File: config.mk
export PLATFORM = ihp-sg13g2
export DESIGN_NAME = nram_writer_flat
export DESIGN_NICKNAME = d
export VERILOG_FILES = /design/src/rtl/nram_writer_if.sv /design/src/rtl/nram_writer.sv /design/src/flat_wrapper.sv
export SDC_FILE = /design/constraint.sdc
export NUM_CORES = 1
export LEC_CHECK = 0
export ABC_AREA = 1
export BUFFER_PORTS_ARGS = -buffer_cell sg13g2_buf_2
export CAP_MARGIN = 0
export CORE_MARGIN = 30
export CORE_UTILIZATION = 30
export DETAILED_ROUTE_END_ITERATION = 16
export PLACE_DENSITY = 0.54
export SLEW_MARGIN = 20
export SYNTH_ARGS = -nofsm -noshare
export SYNTH_HDL_FRONTEND = slang
export SYNTH_SLANG_ARGS = --single-unit
export TNS_END_PERCENT = 10
File: constraint.sdc
create_clock -name clk -period 1.8 [get_ports clk]
set_clock_uncertainty 0.2 [all_clocks]
set_input_delay 0.27 -clock clk [delete_from_list [all_inputs] [get_ports clk]]
set_output_delay 0.27 -clock clk [all_outputs]
set_load 0.02 [all_outputs]
File: src/rtl/nram_writer_if.sv
// Request, response and NRAM-bank signals of the NRAM write controller.
// The slave modport is the controller's view; master is the requester/bank side.
interface nram_writer_if #(
  parameter int DATA_W = 8
);
  logic              io_wr_valid;
  logic              io_wr_ready;
  logic              io_wr_addr;
  logic [DATA_W-1:0] io_wr_data;
  logic              io_rd_valid;
  logic              io_rd_ready;
  logic              io_rd_addr;
  logic              io_out_valid;
  logic              io_out_ready;
  logic [DATA_W-1:0] io_out_bits;
  logic [DATA_W-1:0] io_Dbus;
  logic [1:0]        io_ENbus;
  logic [DATA_W-1:0] io_Qbus_0;
  logic [DATA_W-1:0] io_Qbus_1;
  logic              io_err;
  logic              io_err_clr;
  logic [7:0]        io_wr_count;
  logic              io_busy;

  modport slave (
    input  io_wr_valid, io_wr_addr, io_wr_data,
    input  io_rd_valid, io_rd_addr, io_out_ready,
    input  io_Qbus_0, io_Qbus_1, io_err_clr,
    output io_wr_ready, io_rd_ready, io_out_valid, io_out_bits,
    output io_Dbus, io_ENbus, io_err, io_wr_count, io_busy
  );

  modport master (
    output io_wr_valid, io_wr_addr, io_wr_data,
    output io_rd_valid, io_rd_addr, io_out_ready,
    output io_Qbus_0, io_Qbus_1, io_err_clr,
    input  io_wr_ready, io_rd_ready, io_out_valid, io_out_bits,
    input  io_Dbus, io_ENbus, io_err, io_wr_count, io_busy
  );
endinterface

File: src/rtl/nram_writer.sv
// Write-side controller for the two-entry NRAM bank: single-cycle write pulses,
// read-back verify with bounded retries, and a read response stream.
//
// state      | meaning
// -----------+----------------------------------------------------------
// S_IDLE     | ready for a write (priority) or read request
// S_WRITE    | one-cycle enable pulse to the latched entry
// S_VERIFY   | compare bank read-back against latched data, retry or flag
// S_READ_OUT | holding read response until downstream accepts it
module nram_writer #(
  parameter int DATA_W    = 8,
  parameter bit VERIFY_EN = 1'b1,
  parameter int RETRY_MAX = 2
) (
  input  logic         clk,
  input  logic         reset,
  nram_writer_if.slave bus
);

  localparam int RW = (RETRY_MAX < 1) ? 1 : $clog2(RETRY_MAX + 1);
  localparam logic [RW-1:0] RETRY_LIM = RW'(RETRY_MAX);

  typedef enum logic [1:0] {
    S_IDLE,
    S_WRITE,
    S_VERIFY,
    S_READ_OUT
  } state_t;

  state_t            state_q, state_d;
  logic              addr_q;
  logic [DATA_W-1:0] data_q;
  logic [RW-1:0]     retry_q;
  logic [DATA_W-1:0] out_bits_q;
  logic              err_q;
  logic [7:0]        cnt_q;

  logic              wr_ready, rd_ready;
  logic              wr_fire, rd_fire;
  logic              retry_inc, err_set, cnt_inc;
  logic [DATA_W-1:0] q_latched;
  logic [DATA_W-1:0] q_requested;

  assign q_latched   = addr_q ? bus.io_Qbus_1 : bus.io_Qbus_0;
  assign q_requested = bus.io_rd_addr ? bus.io_Qbus_1 : bus.io_Qbus_0;

  always_ff @(posedge clk) begin
    if (reset) state_q <= S_IDLE;
    else       state_q <= state_d;
  end

  always_comb begin
    state_d   = state_q;
    wr_ready  = 1'b0;
    rd_ready  = 1'b0;
    wr_fire   = 1'b0;
    rd_fire   = 1'b0;
    retry_inc = 1'b0;
    err_set   = 1'b0;
    cnt_inc   = 1'b0;
    case (state_q)
      S_IDLE: begin
        wr_ready = 1'b1;
        rd_ready = !bus.io_wr_valid;
        if (bus.io_wr_valid) begin
          wr_fire = 1'b1;
          state_d = S_WRITE;
        end else if (bus.io_rd_valid) begin
          rd_fire = 1'b1;
          state_d = S_READ_OUT;
        end
      end
      S_WRITE: begin
        if (VERIFY_EN) begin
          state_d = S_VERIFY;
        end else begin
          cnt_inc = 1'b1;
          state_d = S_IDLE;
        end
      end
      S_VERIFY: begin
        if (q_latched == data_q) begin
          cnt_inc = 1'b1;
          state_d = S_IDLE;
        end else if (retry_q < RETRY_LIM) begin
          retry_inc = 1'b1;
          state_d   = S_WRITE;
        end else begin
          err_set = 1'b1;
          state_d = S_IDLE;
        end
      end
      S_READ_OUT: begin
        if (bus.io_out_ready) state_d = S_IDLE;
      end
      default: state_d = S_IDLE;
    endcase
  end

  // data_q doubles as the Dbus register so the bus holds its last value outside WRITE
  always_ff @(posedge clk) begin
    if (reset) begin
      addr_q     <= 1'b0;
      data_q     <= '0;
      retry_q    <= '0;
      out_bits_q <= '0;
      err_q      <= 1'b0;
      cnt_q      <= 8'd0;
    end else begin
      if (wr_fire) begin
        addr_q  <= bus.io_wr_addr;
        data_q  <= bus.io_wr_data;
        retry_q <= '0;
      end else if (retry_inc) begin
        retry_q <= retry_q + RW'(1);
      end
      if (rd_fire) out_bits_q <= q_requested;
      if (err_set)             err_q <= 1'b1;
      else if (bus.io_err_clr) err_q <= 1'b0;
      if (cnt_inc) cnt_q <= cnt_q + 8'd1;
    end
  end

  // Enable is gated by reset directly so a reset landing in WRITE never writes the bank
  assign bus.io_ENbus     = (state_q == S_WRITE && !reset) ? (addr_q ? 2'b10 : 2'b01) : 2'b00;
  assign bus.io_Dbus      = data_q;
  assign bus.io_wr_ready  = wr_ready;
  assign bus.io_rd_ready  = rd_ready;
  assign bus.io_out_valid = (state_q == S_READ_OUT);
  assign bus.io_out_bits  = out_bits_q;
  assign bus.io_err       = err_q;
  assign bus.io_wr_count  = cnt_q;
  assign bus.io_busy      = (state_q != S_IDLE);

endmodule

File: src/flat_wrapper.sv
// flat-port wrapper written by rule: the top's interface ports become plain ports
module nram_writer_flat 
#(
  parameter int DATA_W    = 8,
  parameter bit VERIFY_EN = 1'b1,
  parameter int RETRY_MAX = 2
)
  (clk, reset, bus_io_wr_valid, bus_io_wr_addr, bus_io_wr_data, bus_io_rd_valid, bus_io_rd_addr, bus_io_out_ready, bus_io_Qbus_0, bus_io_Qbus_1, bus_io_err_clr, bus_io_wr_ready, bus_io_rd_ready, bus_io_out_valid, bus_io_out_bits, bus_io_Dbus, bus_io_ENbus, bus_io_err, bus_io_wr_count, bus_io_busy);
  nram_writer_if #(.DATA_W(DATA_W)) bus_i ();
  input  logic clk;
  input  logic reset;
  input wire logic [$bits(bus_i.io_wr_valid)-1:0] bus_io_wr_valid;
  input wire logic [$bits(bus_i.io_wr_addr)-1:0] bus_io_wr_addr;
  input wire logic [$bits(bus_i.io_wr_data)-1:0] bus_io_wr_data;
  input wire logic [$bits(bus_i.io_rd_valid)-1:0] bus_io_rd_valid;
  input wire logic [$bits(bus_i.io_rd_addr)-1:0] bus_io_rd_addr;
  input wire logic [$bits(bus_i.io_out_ready)-1:0] bus_io_out_ready;
  input wire logic [$bits(bus_i.io_Qbus_0)-1:0] bus_io_Qbus_0;
  input wire logic [$bits(bus_i.io_Qbus_1)-1:0] bus_io_Qbus_1;
  input wire logic [$bits(bus_i.io_err_clr)-1:0] bus_io_err_clr;
  output wire logic [$bits(bus_i.io_wr_ready)-1:0] bus_io_wr_ready;
  output wire logic [$bits(bus_i.io_rd_ready)-1:0] bus_io_rd_ready;
  output wire logic [$bits(bus_i.io_out_valid)-1:0] bus_io_out_valid;
  output wire logic [$bits(bus_i.io_out_bits)-1:0] bus_io_out_bits;
  output wire logic [$bits(bus_i.io_Dbus)-1:0] bus_io_Dbus;
  output wire logic [$bits(bus_i.io_ENbus)-1:0] bus_io_ENbus;
  output wire logic [$bits(bus_i.io_err)-1:0] bus_io_err;
  output wire logic [$bits(bus_i.io_wr_count)-1:0] bus_io_wr_count;
  output wire logic [$bits(bus_i.io_busy)-1:0] bus_io_busy;
  assign bus_i.io_wr_valid = bus_io_wr_valid;
  assign bus_i.io_wr_addr = bus_io_wr_addr;
  assign bus_i.io_wr_data = bus_io_wr_data;
  assign bus_i.io_rd_valid = bus_io_rd_valid;
  assign bus_i.io_rd_addr = bus_io_rd_addr;
  assign bus_i.io_out_ready = bus_io_out_ready;
  assign bus_i.io_Qbus_0 = bus_io_Qbus_0;
  assign bus_i.io_Qbus_1 = bus_io_Qbus_1;
  assign bus_i.io_err_clr = bus_io_err_clr;
  assign bus_io_wr_ready = bus_i.io_wr_ready;
  assign bus_io_rd_ready = bus_i.io_rd_ready;
  assign bus_io_out_valid = bus_i.io_out_valid;
  assign bus_io_out_bits = bus_i.io_out_bits;
  assign bus_io_Dbus = bus_i.io_Dbus;
  assign bus_io_ENbus = bus_i.io_ENbus;
  assign bus_io_err = bus_i.io_err;
  assign bus_io_wr_count = bus_i.io_wr_count;
  assign bus_io_busy = bus_i.io_busy;
  nram_writer #(.DATA_W(DATA_W), .VERIFY_EN(VERIFY_EN), .RETRY_MAX(RETRY_MAX)) u_core (.clk(clk), .reset(reset), .bus(bus_i));
endmodule
After elaboration in Yosys (flattened, before gate mapping)
Cells that the tools add are included.
{"block": "word_totals", "ff_bits": 30, "word_cells": 51}
{"block": "op_classes", "n_addsub": 2, "magnitude_cmp": 1, "n_eq_ne": 6, "n_mux": 27, "reduce_logical": 8}
{"op": "2-to-1 mux 1 bit", "count": 18}
{"op": "2-to-1 mux 8 bit", "count": 2}
{"op": "2-to-1 mux 2 bit", "count": 6}
{"op": "adder 8 x 1 -> 8 bit, second input constant", "count": 1}
{"op": "equality test 8 bit", "count": 1}
{"op": "case mux 2 bit (4 select lines)", "count": 1}
{"op": "equality test 2 bit, second input constant", "count": 2}
{"op": "nonzero test 2 bit", "count": 2}
{"op": "!= test 3 bit, second input constant", "count": 1}
{"op": "adder 2 x 1 -> 2 bit, second input constant", "count": 1}
{"op": "equality test 2 x 1 -> 1 bit, second input constant", "count": 1}
{"op": "zero test 1 bit", "count": 2}
{"op": "zero test 2 bit", "count": 1}
{"op": "< comparator 2 bit, second input constant", "count": 1}
{"op": "!= test 2 bit, second input constant", "count": 1}
{"op": "AND reduction 2 bit", "count": 1}
{"op": "OR reduction 2 bit", "count": 1}
{"op": "logical AND 1 bit", "count": 1}

Depth between registers and ports, before layout
Gate-level depths: netlist of the first run.
{"block": "depth", "depth_word": 5, "depth_mapped": 14, "ltp_nobuf": 13}

Worst setup path after synthesis of the first run
No wires, ideal clock.
{"block": "synth_path", "path_type": "reg2reg", "from": "reg u_core.state_q[0]", "to": "reg u_core.out_bits_q[1], in the netlist u_core.bus.io_out_bits[1]", "setup_time_ns": 0.124, "arrival_ns": 1.193, "required_time_ns": 1.476, "setup_slack_ns": 0.283, "stages_incl_launch_ff": 9, "path_buffers": 1, "path_cell_list": "dfrbpq_1 nor2_1 inv_1 nor2_1 nand2_1 inv_2 buf_8 o21ai_1 a21oi_1"}
{"block": "synth_between", "elab_chain_cells": 2}
{"element": "start, declared", "line_no": "nram_writer.sv:30", "rtl": "state_t state_q, state_d;"}
{"element": "start signal, assigned", "line_no": "nram_writer.sv:49", "rtl": "else state_q <= state_d;"}
{"element": "zero test 2 bit", "line_no": "nram_writer.sv:61", "rtl": "case (state_q)"}
{"element": "2-to-1 mux 1 bit", "line_no": "nram_writer.sv:61"}
{"element": "end signal, assigned", "line_no": "nram_writer.sv:117", "rtl": "if (rd_fire) out_bits_q <= q_requested;"}
{"element": "end, declared", "line_no": "nram_writer.sv:34", "rtl": "logic [DATA_W-1:0] out_bits_q;"}
Every way passes these cells.
A chain may end at the register's enable or synchronous reset.

Worst setup path in the final report of the first run
{"block": "layout_path", "from": "reg u_core.addr_q", "to": "reg u_core.cnt_q[6], in the netlist u_core.bus.io_wr_count[6]"}
{"block": "layout_between", "elab_chain_cells": 4}
{"element": "start, declared", "line_no": "nram_writer.sv:31", "rtl": "logic addr_q;"}
{"element": "start signal, assigned", "line_no": "nram_writer.sv:111", "rtl": "addr_q <= bus.io_wr_addr;"}
{"element": "2-to-1 mux 8 bit", "line_no": "nram_writer.sv:44", "rtl": "assign q_latched = addr_q ? bus.io_Qbus_1 : bus.io_Qbus_0;"}
{"element": "equality test 8 bit", "line_no": "nram_writer.sv:82", "rtl": "if (q_latched == data_q) begin"}
{"element": "2-to-1 mux 1 bit", "line_no": "nram_writer.sv:82"}
{"element": "2-to-1 mux 1 bit", "line_no": "nram_writer.sv:61"}
{"element": "end signal, assigned", "line_no": "nram_writer.sv:120", "rtl": "if (cnt_inc) cnt_q <= cnt_q + 8'd1;"}
{"element": "end, declared", "line_no": "nram_writer.sv:36", "rtl": "logic [7:0] cnt_q;"}
Every way passes these cells.

==> reports/results.tsv, run 1 <==
metric	value	unit
n_antenna_cell	0	
drv_fanout	0	
grt_pass1_vias	1761	
post_route_cells_drive_above_1_share	28.8	%
die_x	163	µm
cp_top_family	simple AND/OR/NAND/NOR gates	
vdd_drop_max	0.00737	V
finalSetupViolations	0	
rsz0062_at_grt	false	
nNetsFinal	369	
io_pins	63	
hp-class	in -> reg	
ys_ff_latch	30	
core-area	10500	µm²
post-route-period-util	87.8	%
antenna_left	0	
final.min_clock_period	1.58	ns
clock.fmax	633	MHz
yosysWarnings	1	
drv_slew	0	
antenna_found_initial	0	
die_h	163	µm
p_per_area	384	nW/µm²
worst_slew_pin_slew	0.223	ns
ctsRootBufferMaster	buf_4	
die_area	26700	µm²
drtIter0Drc	71	
yosys.area.top_type	dfrbpq_1	
cp_cell_sequence	buf_1 -> nand2_1 -> nand2_1 -> xnor2_1 -> nand2_1 -> nor2_2 -> nand2_2 -> inv_4 -> buf_1 -> nand3_1 -> a21oi_1	
dr.pass1.iters	4	
final-seq-area	1470	µm²
cap_violations	0	
critPathCaptureType	flop	
use_metal2	10.7	%
path_class	reg -> reg	
setup_ws	0.220	ns
clock-sinks	30	
dpl_worst_slack	0.114	ns
globalRouteTotalUtil	4.21	%
clk_pin_slew_worst_paths	0.04	ns
wirelength	7.97	mm
syn-cell-area	3210	µm²
row_count	27	
num_vias	1683	
use_metal3	6.59	%
n_fill_cell	683	
start_util	30.5	%
cts_buffers	9	
slowest_stage	dfrbpq_2	
placed_cell_area	3990	µm²
port_buffers	62	
yosysSeqAreaShare	45.7	%
maxSlewHeadroom	91.1	%
routabilityCongestion	0.502	
postSynthCellCount	223	
ys_types	24	
cts_tree	done	
overflow	0	
hpwl	6.67	mm
crit_required	1.69	ns
wl_per_cell	23.7	µm
grt_use_metal4	0	%
clk_latency	0.22	ns
p_leak	414	nW
n_tap_cell	0	
avgSynthCellArea	14.4	µm²
critPathLaunchType	flop	
multiInputGateArea	1460	µm²
htreeDepth	3	
crit_fanout	7	
synthTopCellsByArea	dfrbpq_1 46%, a21oi_1 9.6%, nand2_1 8.6%, o21ai_1 5.4%, nand2_2 4.7%	
viasPerCell	4.99	
finalHoldViolCount	0	
fin_area	4200	µm²
drcViolationCount	0	
grt_max_degree	9	
netlist.area_leader.share	45.7	%
grt_pass1_wl	11.8	mm
status	completed	
clk_path_buf_depth	2	
grt.busiest_layer	Metal2	
crit_top_cell	nand2_1	
crit_arrival	1.47	ns
worst_path_largest_cell_delay	0.28	ns
crit_buf_inv	3	
setup-tns-final	0	ns
synthToLayoutAreaGrowth	30.7	%
[sequential cells by signal, indices dropped and copies added (netlist names)]
| register | cells |
|---|---|
| u_core.addr_q | 1 |
| u_core.bus.io_Dbus | 8 |
| u_core.bus.io_err | 1 |
| u_core.bus.io_out_bits | 8 |
| u_core.bus.io_wr_count | 8 |
| u_core.retry_q | 2 |
| u_core.state_q | 2 |
[cell families after synthesis]
family	share of synthesized area, %
AO/OA/AOI/OAI	15.0
XOR/XNOR	3.61
buffers and inverters	8.53
flip-flops	45.7
other	0.226
AND/OR/NAND/NOR	26.9
[tightest hold or removal path, cell delays in order]
cell and delay [ns]:
buf_2 0.06, o21ai_1 0.08, a21oi_1 0.03
[stage by stage]
step | instances | total power [mW] | utilization [%] | hold WS, ns
after global routing | 337 | 1.69 | 39.9 | 0.0258
after CTS | 337 | 1.63 | 39.8 | 0.0319
after detailed placement | 322 | 1.27 | 37.9 | 0.108
after global placement | 322 | 1.27 | 37.9 | 0.104
final | 337 | 1.61 | 39.9 | 0.0524
after floorplan | 252 | 1.17 | - | 0.0832
[final timing paths]
path / to / depth (start not counted) / slack (ns) / start
max: u_core.bus.io_wr_count[6] / 11 / 0.22 / u_core.addr_q
min: u_core.bus.io_Dbus[7] / 3 / 0.05 / bus_io_wr_data[7]
max reg2reg: u_core.bus.io_wr_count[6] / 11 / 0.22 / u_core.addr_q
min reg2reg: u_core.bus.io_err / 2 / 0.11 / u_core.bus.io_err
[layer usage]
layer / vias up / wire length [µm]
Metal1: 940 / -
Metal2: 726 / 4400
Metal3: 14 / 3470
Metal4: 3 / 84
Metal5: - / 10
[cell type report]
class,instances,area share (%)
repair buffers,81,17.5
inverters,24,4.02
clock inverters,2,0.259
flip-flops and latches,30,35.0
multi-input cells,161,34.8
clock buffers,9,3.11
tie cells,30,5.19
[synth_stat cells]
library cell / number
nand2_2: 14
nor4_1: 2
tiehi: 1
buf_16: 1
xnor2_1: 6
nor2b_1: 11
nand2_1: 38
nor2_1: 11
inv_16: 1
inv_1: 20
nand2b_1: 1
buf_8: 1
buf_1: 5
nand3_1: 13
inv_2: 2
a21oi_1: 34
xor2_1: 2
inv_4: 1
nor2_2: 7
nor3_1: 1
nand3b_1: 1
o21ai_1: 19
nand4_1: 1
dfrbpq_1: 30
[timing repair]
action / CTS / global route
hold endpoints to repair: 4 / 0
endpoints found under the setup margin: 0 / 2
hold buffers: 4 / 0
resized for setup: 0 / 1
setup buffers: 0 / 0
[power by group]
group / internal [mW] / switching, mW / total, mW
Clock: 0.186 / 0.168 / 0.355
Sequential: 0.960 / 0.0274 / 0.987
Combinational: 0.108 / 0.163 / 0.271
[placed cells by master (no fill, tap or decap), types with 2 or more instances in the layout]
cell type / n
nor2b_1: 11
nor2_1: 11
buf_2: 62
dlygate4sd3_1: 4
nand2_1: 38
nand3_1: 13
dfrbpq_1: 29
o21ai_1: 19
nor4_1: 2
inv_2: 2
xor2_1: 2
nand2_2: 14
xnor2_1: 6
inv_1: 22
tiehi: 30
buf_1: 15
buf_4: 9
nor2_2: 7
a21oi_1: 34
Power figures use the tool's default switching activity.
==> run 2: changes to the inputs <==
--- a/config.mk
+++ b/config.mk
@@ -10,8 +10,9 @@
 export CAP_MARGIN = 0
 export CORE_MARGIN = 30
 export CORE_UTILIZATION = 30
+export CTS_BUF_LIST = sg13g2_buf_4 sg13g2_buf_8 sg13g2_buf_16
 export DETAILED_ROUTE_END_ITERATION = 16
-export PLACE_DENSITY = 0.54
+export PLACE_DENSITY = 0.56
 export SLEW_MARGIN = 20
 export SYNTH_ARGS = -nofsm -noshare
 export SYNTH_HDL_FRONTEND = slang
==> constraint.sdc (replaced) <==
create_clock -name clk -period 1.4 [get_ports clk]
set_clock_uncertainty 0.2 [all_clocks]
set_input_delay 0.21 -clock clk [delete_from_list [all_inputs] [get_ports clk]]
set_output_delay 0.21 -clock clk [all_outputs]
set_load 0.01 [all_outputs]
==> run 2 against run 1 <==
  * Register-to-register slack got worse by 0.21 ns
  * Critical endpoint is now u_core.bus.io_wr_count[1]
  * First-iteration DRC count fell by 32%
  * Non-clock buffer count rose by 13
  * Cell count rose by 3.9%
  * Global-route usage fell by 0.060 points
  * Clock power rose by 28%
  * Combinational power rose by 39%
  * Sequential power rose by 28%
  * Clock-buffer cell count did not move
  * Via count fell by 1.4%
  * Cell area rose by 6.5%
  * Sequential cell count did not move
==> reports/results.tsv, run 2 (synthesis gave the netlist of run 1 again) <==
metric	value	unit
status	completed	
crit_arrival	1.29	ns
vdd_drop_max	0.00302	V
path_class	reg -> reg	
core-area	10500	µm²
port_buffers	62	
final_cell_mix	67 x buf_2, 35 x nand2_1, 34 x a21oi_1	
slowest_stage	dfrbpq_2	
overflow	0	
seq_power_share	60.3	%
globalRouteTotalUtil	4.15	%
cp_cell_sequence	buf_8 -> inv_16 -> buf_16 -> nand2_2 -> nand2_2 -> xnor2_1 -> nand2_1 -> nor2_2 -> nand2_2 -> inv_4 -> nand2_2 -> nor2_2 -> nor2_2 -> nor2_2	
drtIter0Drc	48	
viasPerCell	4.74	
r2r_slack	0.01	ns
drcViolationCount	0	
final.min_clock_period	1.39	ns
critPathLaunchType	flop	
power.switching	0.447	mW
row_count	27	
wirelength	8.00	mm
antenna_left	0	
crit_required	1.30	ns
worstRegToRegCells	14	
routabilityCongestion	0.510	
htreeDepth	3	
finalSetupViolations	0	
post_route_cells_drive_above_1_share	32.9	%
drv_fanout	0	
rr_startpoint	u_core.addr_q	
antenna_found_initial	0	
p_clk_share	21.7	%
rsz0062_at_grt	true	
clock.fmax	722	MHz
p_leak	399	nW
combPwrFrac	17.9	%
n_antenna_cell	0	
clk_latency	0.22	ns
die_x	163	µm
p_int	1.65	mW
crit_fanout	8	
dr.pass1.iters	4	
post-route-period-util	99.0	%
hold_depth	3	
grt_pass1_vias	1769	
hp-class	in -> reg	
worst_slew_pin_slew	0.295	ns
clock-sinks	30	
crit_path_start	u_core.addr_q	
die_area	26700	µm²
critPathCaptureType	flop	
swShare	21.3	%
start_util	30.5	%
grt_max_degree	9	
p_per_area	469	nW/µm²
finalHoldViolCount	0	
whs	0.00886	ns
wl_per_cell	22.9	µm
metal4_wirelength	27	µm
finalPower	2.10	mW
die_h	163	µm
clk_pin_slew_worst_paths	0.04	ns
cap_violations	0	
worst_path_largest_cell_delay	0.19	ns
maxSlewHeadroom	88.2	%
reg2reg_to	u_core.bus.io_wr_count[1]	
n_fill_cell	693	
cts_buffers	9	
clk_path_buf_depth	2	
hpwl	6.67	mm
n_tap_cell	0	
io_pins	63	
nNetsFinal	382	
metal3WireLength	3.50	mm
cp-endpoint	u_core.bus.io_wr_count[1]	
grt_pass1_wl	11.8	mm
drv_slew	0	
num_vias	1660	
metal2Wirelength	4.47	mm
ctsRootBufferMaster	buf_4	
layout_commonest_cell	buf_2	
cts_tree	done	
synthToLayoutAreaGrowth	39.1	%
## run 2: cell count changes in the layout (fill, tap and decap cells not counted)
cell and change:
buf_2 +5, dlygate4sd3_1 +5, nor2_1 -4, nor2_2 +4, buf_8 +3, nand2_1 -3, nand2_2 +3, buf_1 -2
buf_16 +1, buf_4 +1, nor2b_1 -1, nor2b_2 +1
## run 2: repair_timing
action	CTS	global route
endpoints found under the hold margin	8	1
hold buffers	8	1
pin swaps	3	3
setup buffers	3	0
endpoints found under the setup margin	4	16
resized for setup	10	4
## run 2: stage by stage
stage | setup slack [ns] | util [%] | setup TNS, ns | std cells | instance area, µm²
final | 0.0142 | 42.4 | 0 | 350 | 4470
after detailed placement | -0.00319 | 38.7 | -0.00676 | 327 | 4080
after CTS | -0.0159 | 42.2 | -0.0236 | 349 | 4440
after global placement | 0.0156 | 38.7 | 0 | 327 | 4080
after global routing | -0.0826 | 42.4 | -0.459 | 350 | 4470
after floorplan | 0.112 | - | 0 | 252 | 3420
## run 2: critical path, delay by kind of cell (launching register included)
| kind | cells | cell delay (ns) |
|---|---|---|
| DFF | 1 | 0.19 |
| xor gates and xnor gates | 1 | 0.08 |
| and+or+nand+nor | 9 | 0.57 |
| buffers and inverters | 4 | 0.23 |
## run 2: worst min path at each step
stage,from,end,slack [ns]
after floorplan,u_core.retry_q[1],u_core.bus.io_err,0.08
after global placement,u_core.bus.io_err,u_core.bus.io_err,0.11
after detailed placement,u_core.bus.io_err,u_core.bus.io_err,0.11
after CTS,bus_io_wr_data[2],u_core.bus.io_Dbus[2],0.00009
after global routing,bus_io_wr_addr,u_core.addr_q,0.005
final,bus_io_wr_addr,u_core.addr_q,0.009
## run 2: power by group through the flow
stage / Clock [mW] / Combinational, mW / Sequential [mW]
after floorplan: 0 / 0.198 / 1.28
after global placement: 0 / 0.340 / 1.27
after detailed placement: 0 / 0.343 / 1.28
after CTS: 0.471 / 0.379 / 1.26
after global routing: 0.502 / 0.418 / 1.27
final: 0.456 / 0.376 / 1.26
## run 2: area by class of cell
cell class / count / area [µm²] / share of cell area (%)
repair buffers: 94 / 980 / 21.9
clock buffers: 9 / 131 / 2.92
multi-input cells: 161 / 1490 / 33.4
clock inverters: 2 / 10.9 / 0.244
inverters: 24 / 169 / 3.77
tie cells: 30 / 218 / 4.87
flip-flops and latches: 30 / 1470 / 32.9
## run 2: metal layers
layer / GRT usage, % / part of all wire [%] / up-vias
Metal1: - / - / 969
Metal2: 10.4 / 56 / 686
Metal3: 6.60 / 44 / 5
Metal4: 0 / 0.34 / 0
Metal5: 0 / 0 / -
==> run 3: changes to the inputs <==
==> constraint.sdc (replaced) <==
create_clock -name clk -period 1.2 [get_ports clk]
set_clock_uncertainty 0.2 [all_clocks]
set_input_delay 0.18 -clock clk [delete_from_list [all_inputs] [get_ports clk]]
set_output_delay 0.18 -clock clk [all_outputs]
set_load 0.01 [all_outputs]
==> run 3 against run 2 <==
  * Largest power group unchanged
  * Fmax shrank 2.6%
  * Clock-buffer cell count is the same
  * Global-route usage grew 0.32 points
  * Total power grew 21%
  * Critical endpoint is now u_core.bus.io_wr_count[2]
  * Utilization grew 4.1 points
  * Via count grew 13%
  * Critical path depth shrank 1
  * Sequential share of layout area shrank 2.8 points
  * The flow now finishes with violations (negative setup slack)
  * Combinational power grew 34%
  * Worst hold slack gained 0.012 ns
  * Clock power grew 24%
==> reports/results.tsv, run 3 (synthesis gave the netlist of run 1 again) <==
metric	value	unit
worst_slew_pin_slew	0.183	ns
dpl_worst_slack	-0.221	ns
n_fill_cell	677	
row_count	27	
critPathCaptureType	flop	
drv_fanout	0	
n_antenna_cell	0	
vdd_drop_max	0.00477	V
violations	negative setup slack	
whs	0.0208	ns
drv_slew	0	
clk_path_buf_depth	2	
synthToLayoutAreaGrowth	52.5	%
setup_ws	-0.222	ns
p_per_area	518	nW/µm²
crit_fanout	7	
viasPerCell	4.75	
globalRouteTotalUtil	4.47	%
cts_buffers	9	
crit_required	1.11	ns
clock-sinks	30	
grt_pass1_vias	1888	
ctsRootBufferMaster	buf_4	
cap_violations	0	
rsz0062_at_grt	true	
hp-class	in -> reg	
path_class	reg -> reg	
rr_startpoint	u_core.addr_q	
nNetsFinal	421	
drcViolationCount	0	
cp_cell_sequence	buf_8 -> buf_2 -> nand2_2 -> nand2_2 -> xnor2_1 -> nand2_1 -> nor2_2 -> nand2_2 -> inv_4 -> nand2_2 -> buf_2 -> nand2_2 -> a21oi_2	
finalHoldViolCount	0	
reg2reg_to	u_core.bus.io_wr_count[2]	
cts_tree	done	
final.min_clock_period	1.42	ns
worstRegToRegCells	13	
final_cell_mix	71 x buf_2, 40 x buf_1, 34 x nand2_1	
antenna_found_initial	0	
port_buffers	62	
grt_max_degree	9	
routabilityCongestion	0.507	
overflow	0	
n_tap_cell	0	
layout_commonest_cell	buf_2	
min_to	u_core.bus.io_out_bits[4]	
hpwl	6.97	mm
die_area	26700	µm²
cp_top_family	simple AND/OR/NAND/NOR gates	
min_from	bus_io_Qbus_0[4]	
crit_buf_inv	4	
critPathLaunchType	flop	
dr.pass1.iters	4	
worst_path_largest_cell_delay	0.20	ns
drtIter0Drc	98	
grt_pass1_wl	12.6	mm
setup-tns-final	-2.32	ns
htreeDepth	3	
wirelength	8.50	mm
die_x	163	µm
hold_depth	4	
finalSetupViolations	13	
crit_top_cell	nand2_2	
clk_pin_slew_worst_paths	0.04	ns
p_leak	374	nW
io_pins	63	
clk_latency	0.23	ns
antenna_left	0	
post-route-period-util	119	%
core-area	10500	µm²
die_h	163	µm
num_vias	1870	
maxSlewHeadroom	92.7	%
wl_per_cell	21.6	µm
clock.fmax	703	MHz
r2r_slack	-0.22	ns
start_util	30.5	%
crit_arrival	1.33	ns
post_route_cells_drive_above_1_share	32.2	%
slowest_stage	dfrbpq_2	
status	finished with violations	
## run 3: timing repair
item                                    in CTS  in global routing
endpoints found under the setup margin      15                 25
hold buffers                                14                  0
resized for setup                            8                  7
hold endpoints to repair                    15                  0
gates cloned                                 0                  0
pin swaps                                    4                  4
setup buffers                                2                  0
## run 3: worst register-to-register path, stage by stage (launching register included)
cell	delay, ns
dfrbpq_2	0.20
buf_8	0.09
buf_2	0.08
nand2_2	0.05
nand2_2	0.05
xnor2_1	0.08
nand2_1	0.07
nor2_2	0.06
nand2_2	0.08
inv_4	0.04
nand2_2	0.11
buf_2	0.11
nand2_2	0.03
a21oi_2	0.05
## run 3: area by class of cell
type	instances	area, µm²	share of cell area [%]
sequential	30	1470	30.1
clock inverter	7	38.1	0.778
clock buffer	9	131	2.67
tie	30	218	4.44
multi-input combinational	161	1510	30.9
inverter	24	171	3.48
timing repair buffer	133	1360	27.7
## run 3: per-stage QoR
step | power (mW) | utilization [%] | cell area, µm² | cells
floorplan | 1.72 | - | 3430 | 252
global placement | 1.95 | 42.1 | 4430 | 362
detailed placement | 1.96 | 42.1 | 4430 | 362
CTS | 2.57 | 46.3 | 4870 | 394
global route | 2.67 | 46.5 | 4900 | 394
finish | 2.54 | 46.5 | 4900 | 394
## run 3: worst max-delay path by stage
stage / startpoint / to / slack [ns] / cells past startpoint
after floorplan: u_core.addr_q / u_core.bus.io_wr_count[3] / -0.06 / 13
after global placement: u_core.addr_q / u_core.bus.io_wr_count[5] / -0.21 / 14
after detailed placement: u_core.addr_q / u_core.bus.io_wr_count[3] / -0.22 / 14
after CTS: u_core.addr_q / u_core.bus.io_wr_count[2] / -0.24 / 14
after global routing: u_core.addr_q / u_core.bus.io_wr_count[2] / -0.32 / 14
final: u_core.addr_q / u_core.bus.io_wr_count[2] / -0.22 / 13
## run 3: layer usage
metal / routed length, µm / part of all wire (%) / GRT usage [%]
Metal4: 155 / 1.8 / 0
Metal5: 0 / 0 / 0
Metal2: 4870 / 57 / 11.9
Metal3: 3480 / 41 / 6.59
## run 3: power by group
part           internal (mW)  switching, mW
combinational          0.250          0.253
sequential              1.44         0.0321
clock                  0.292          0.272
total                   1.98          0.557
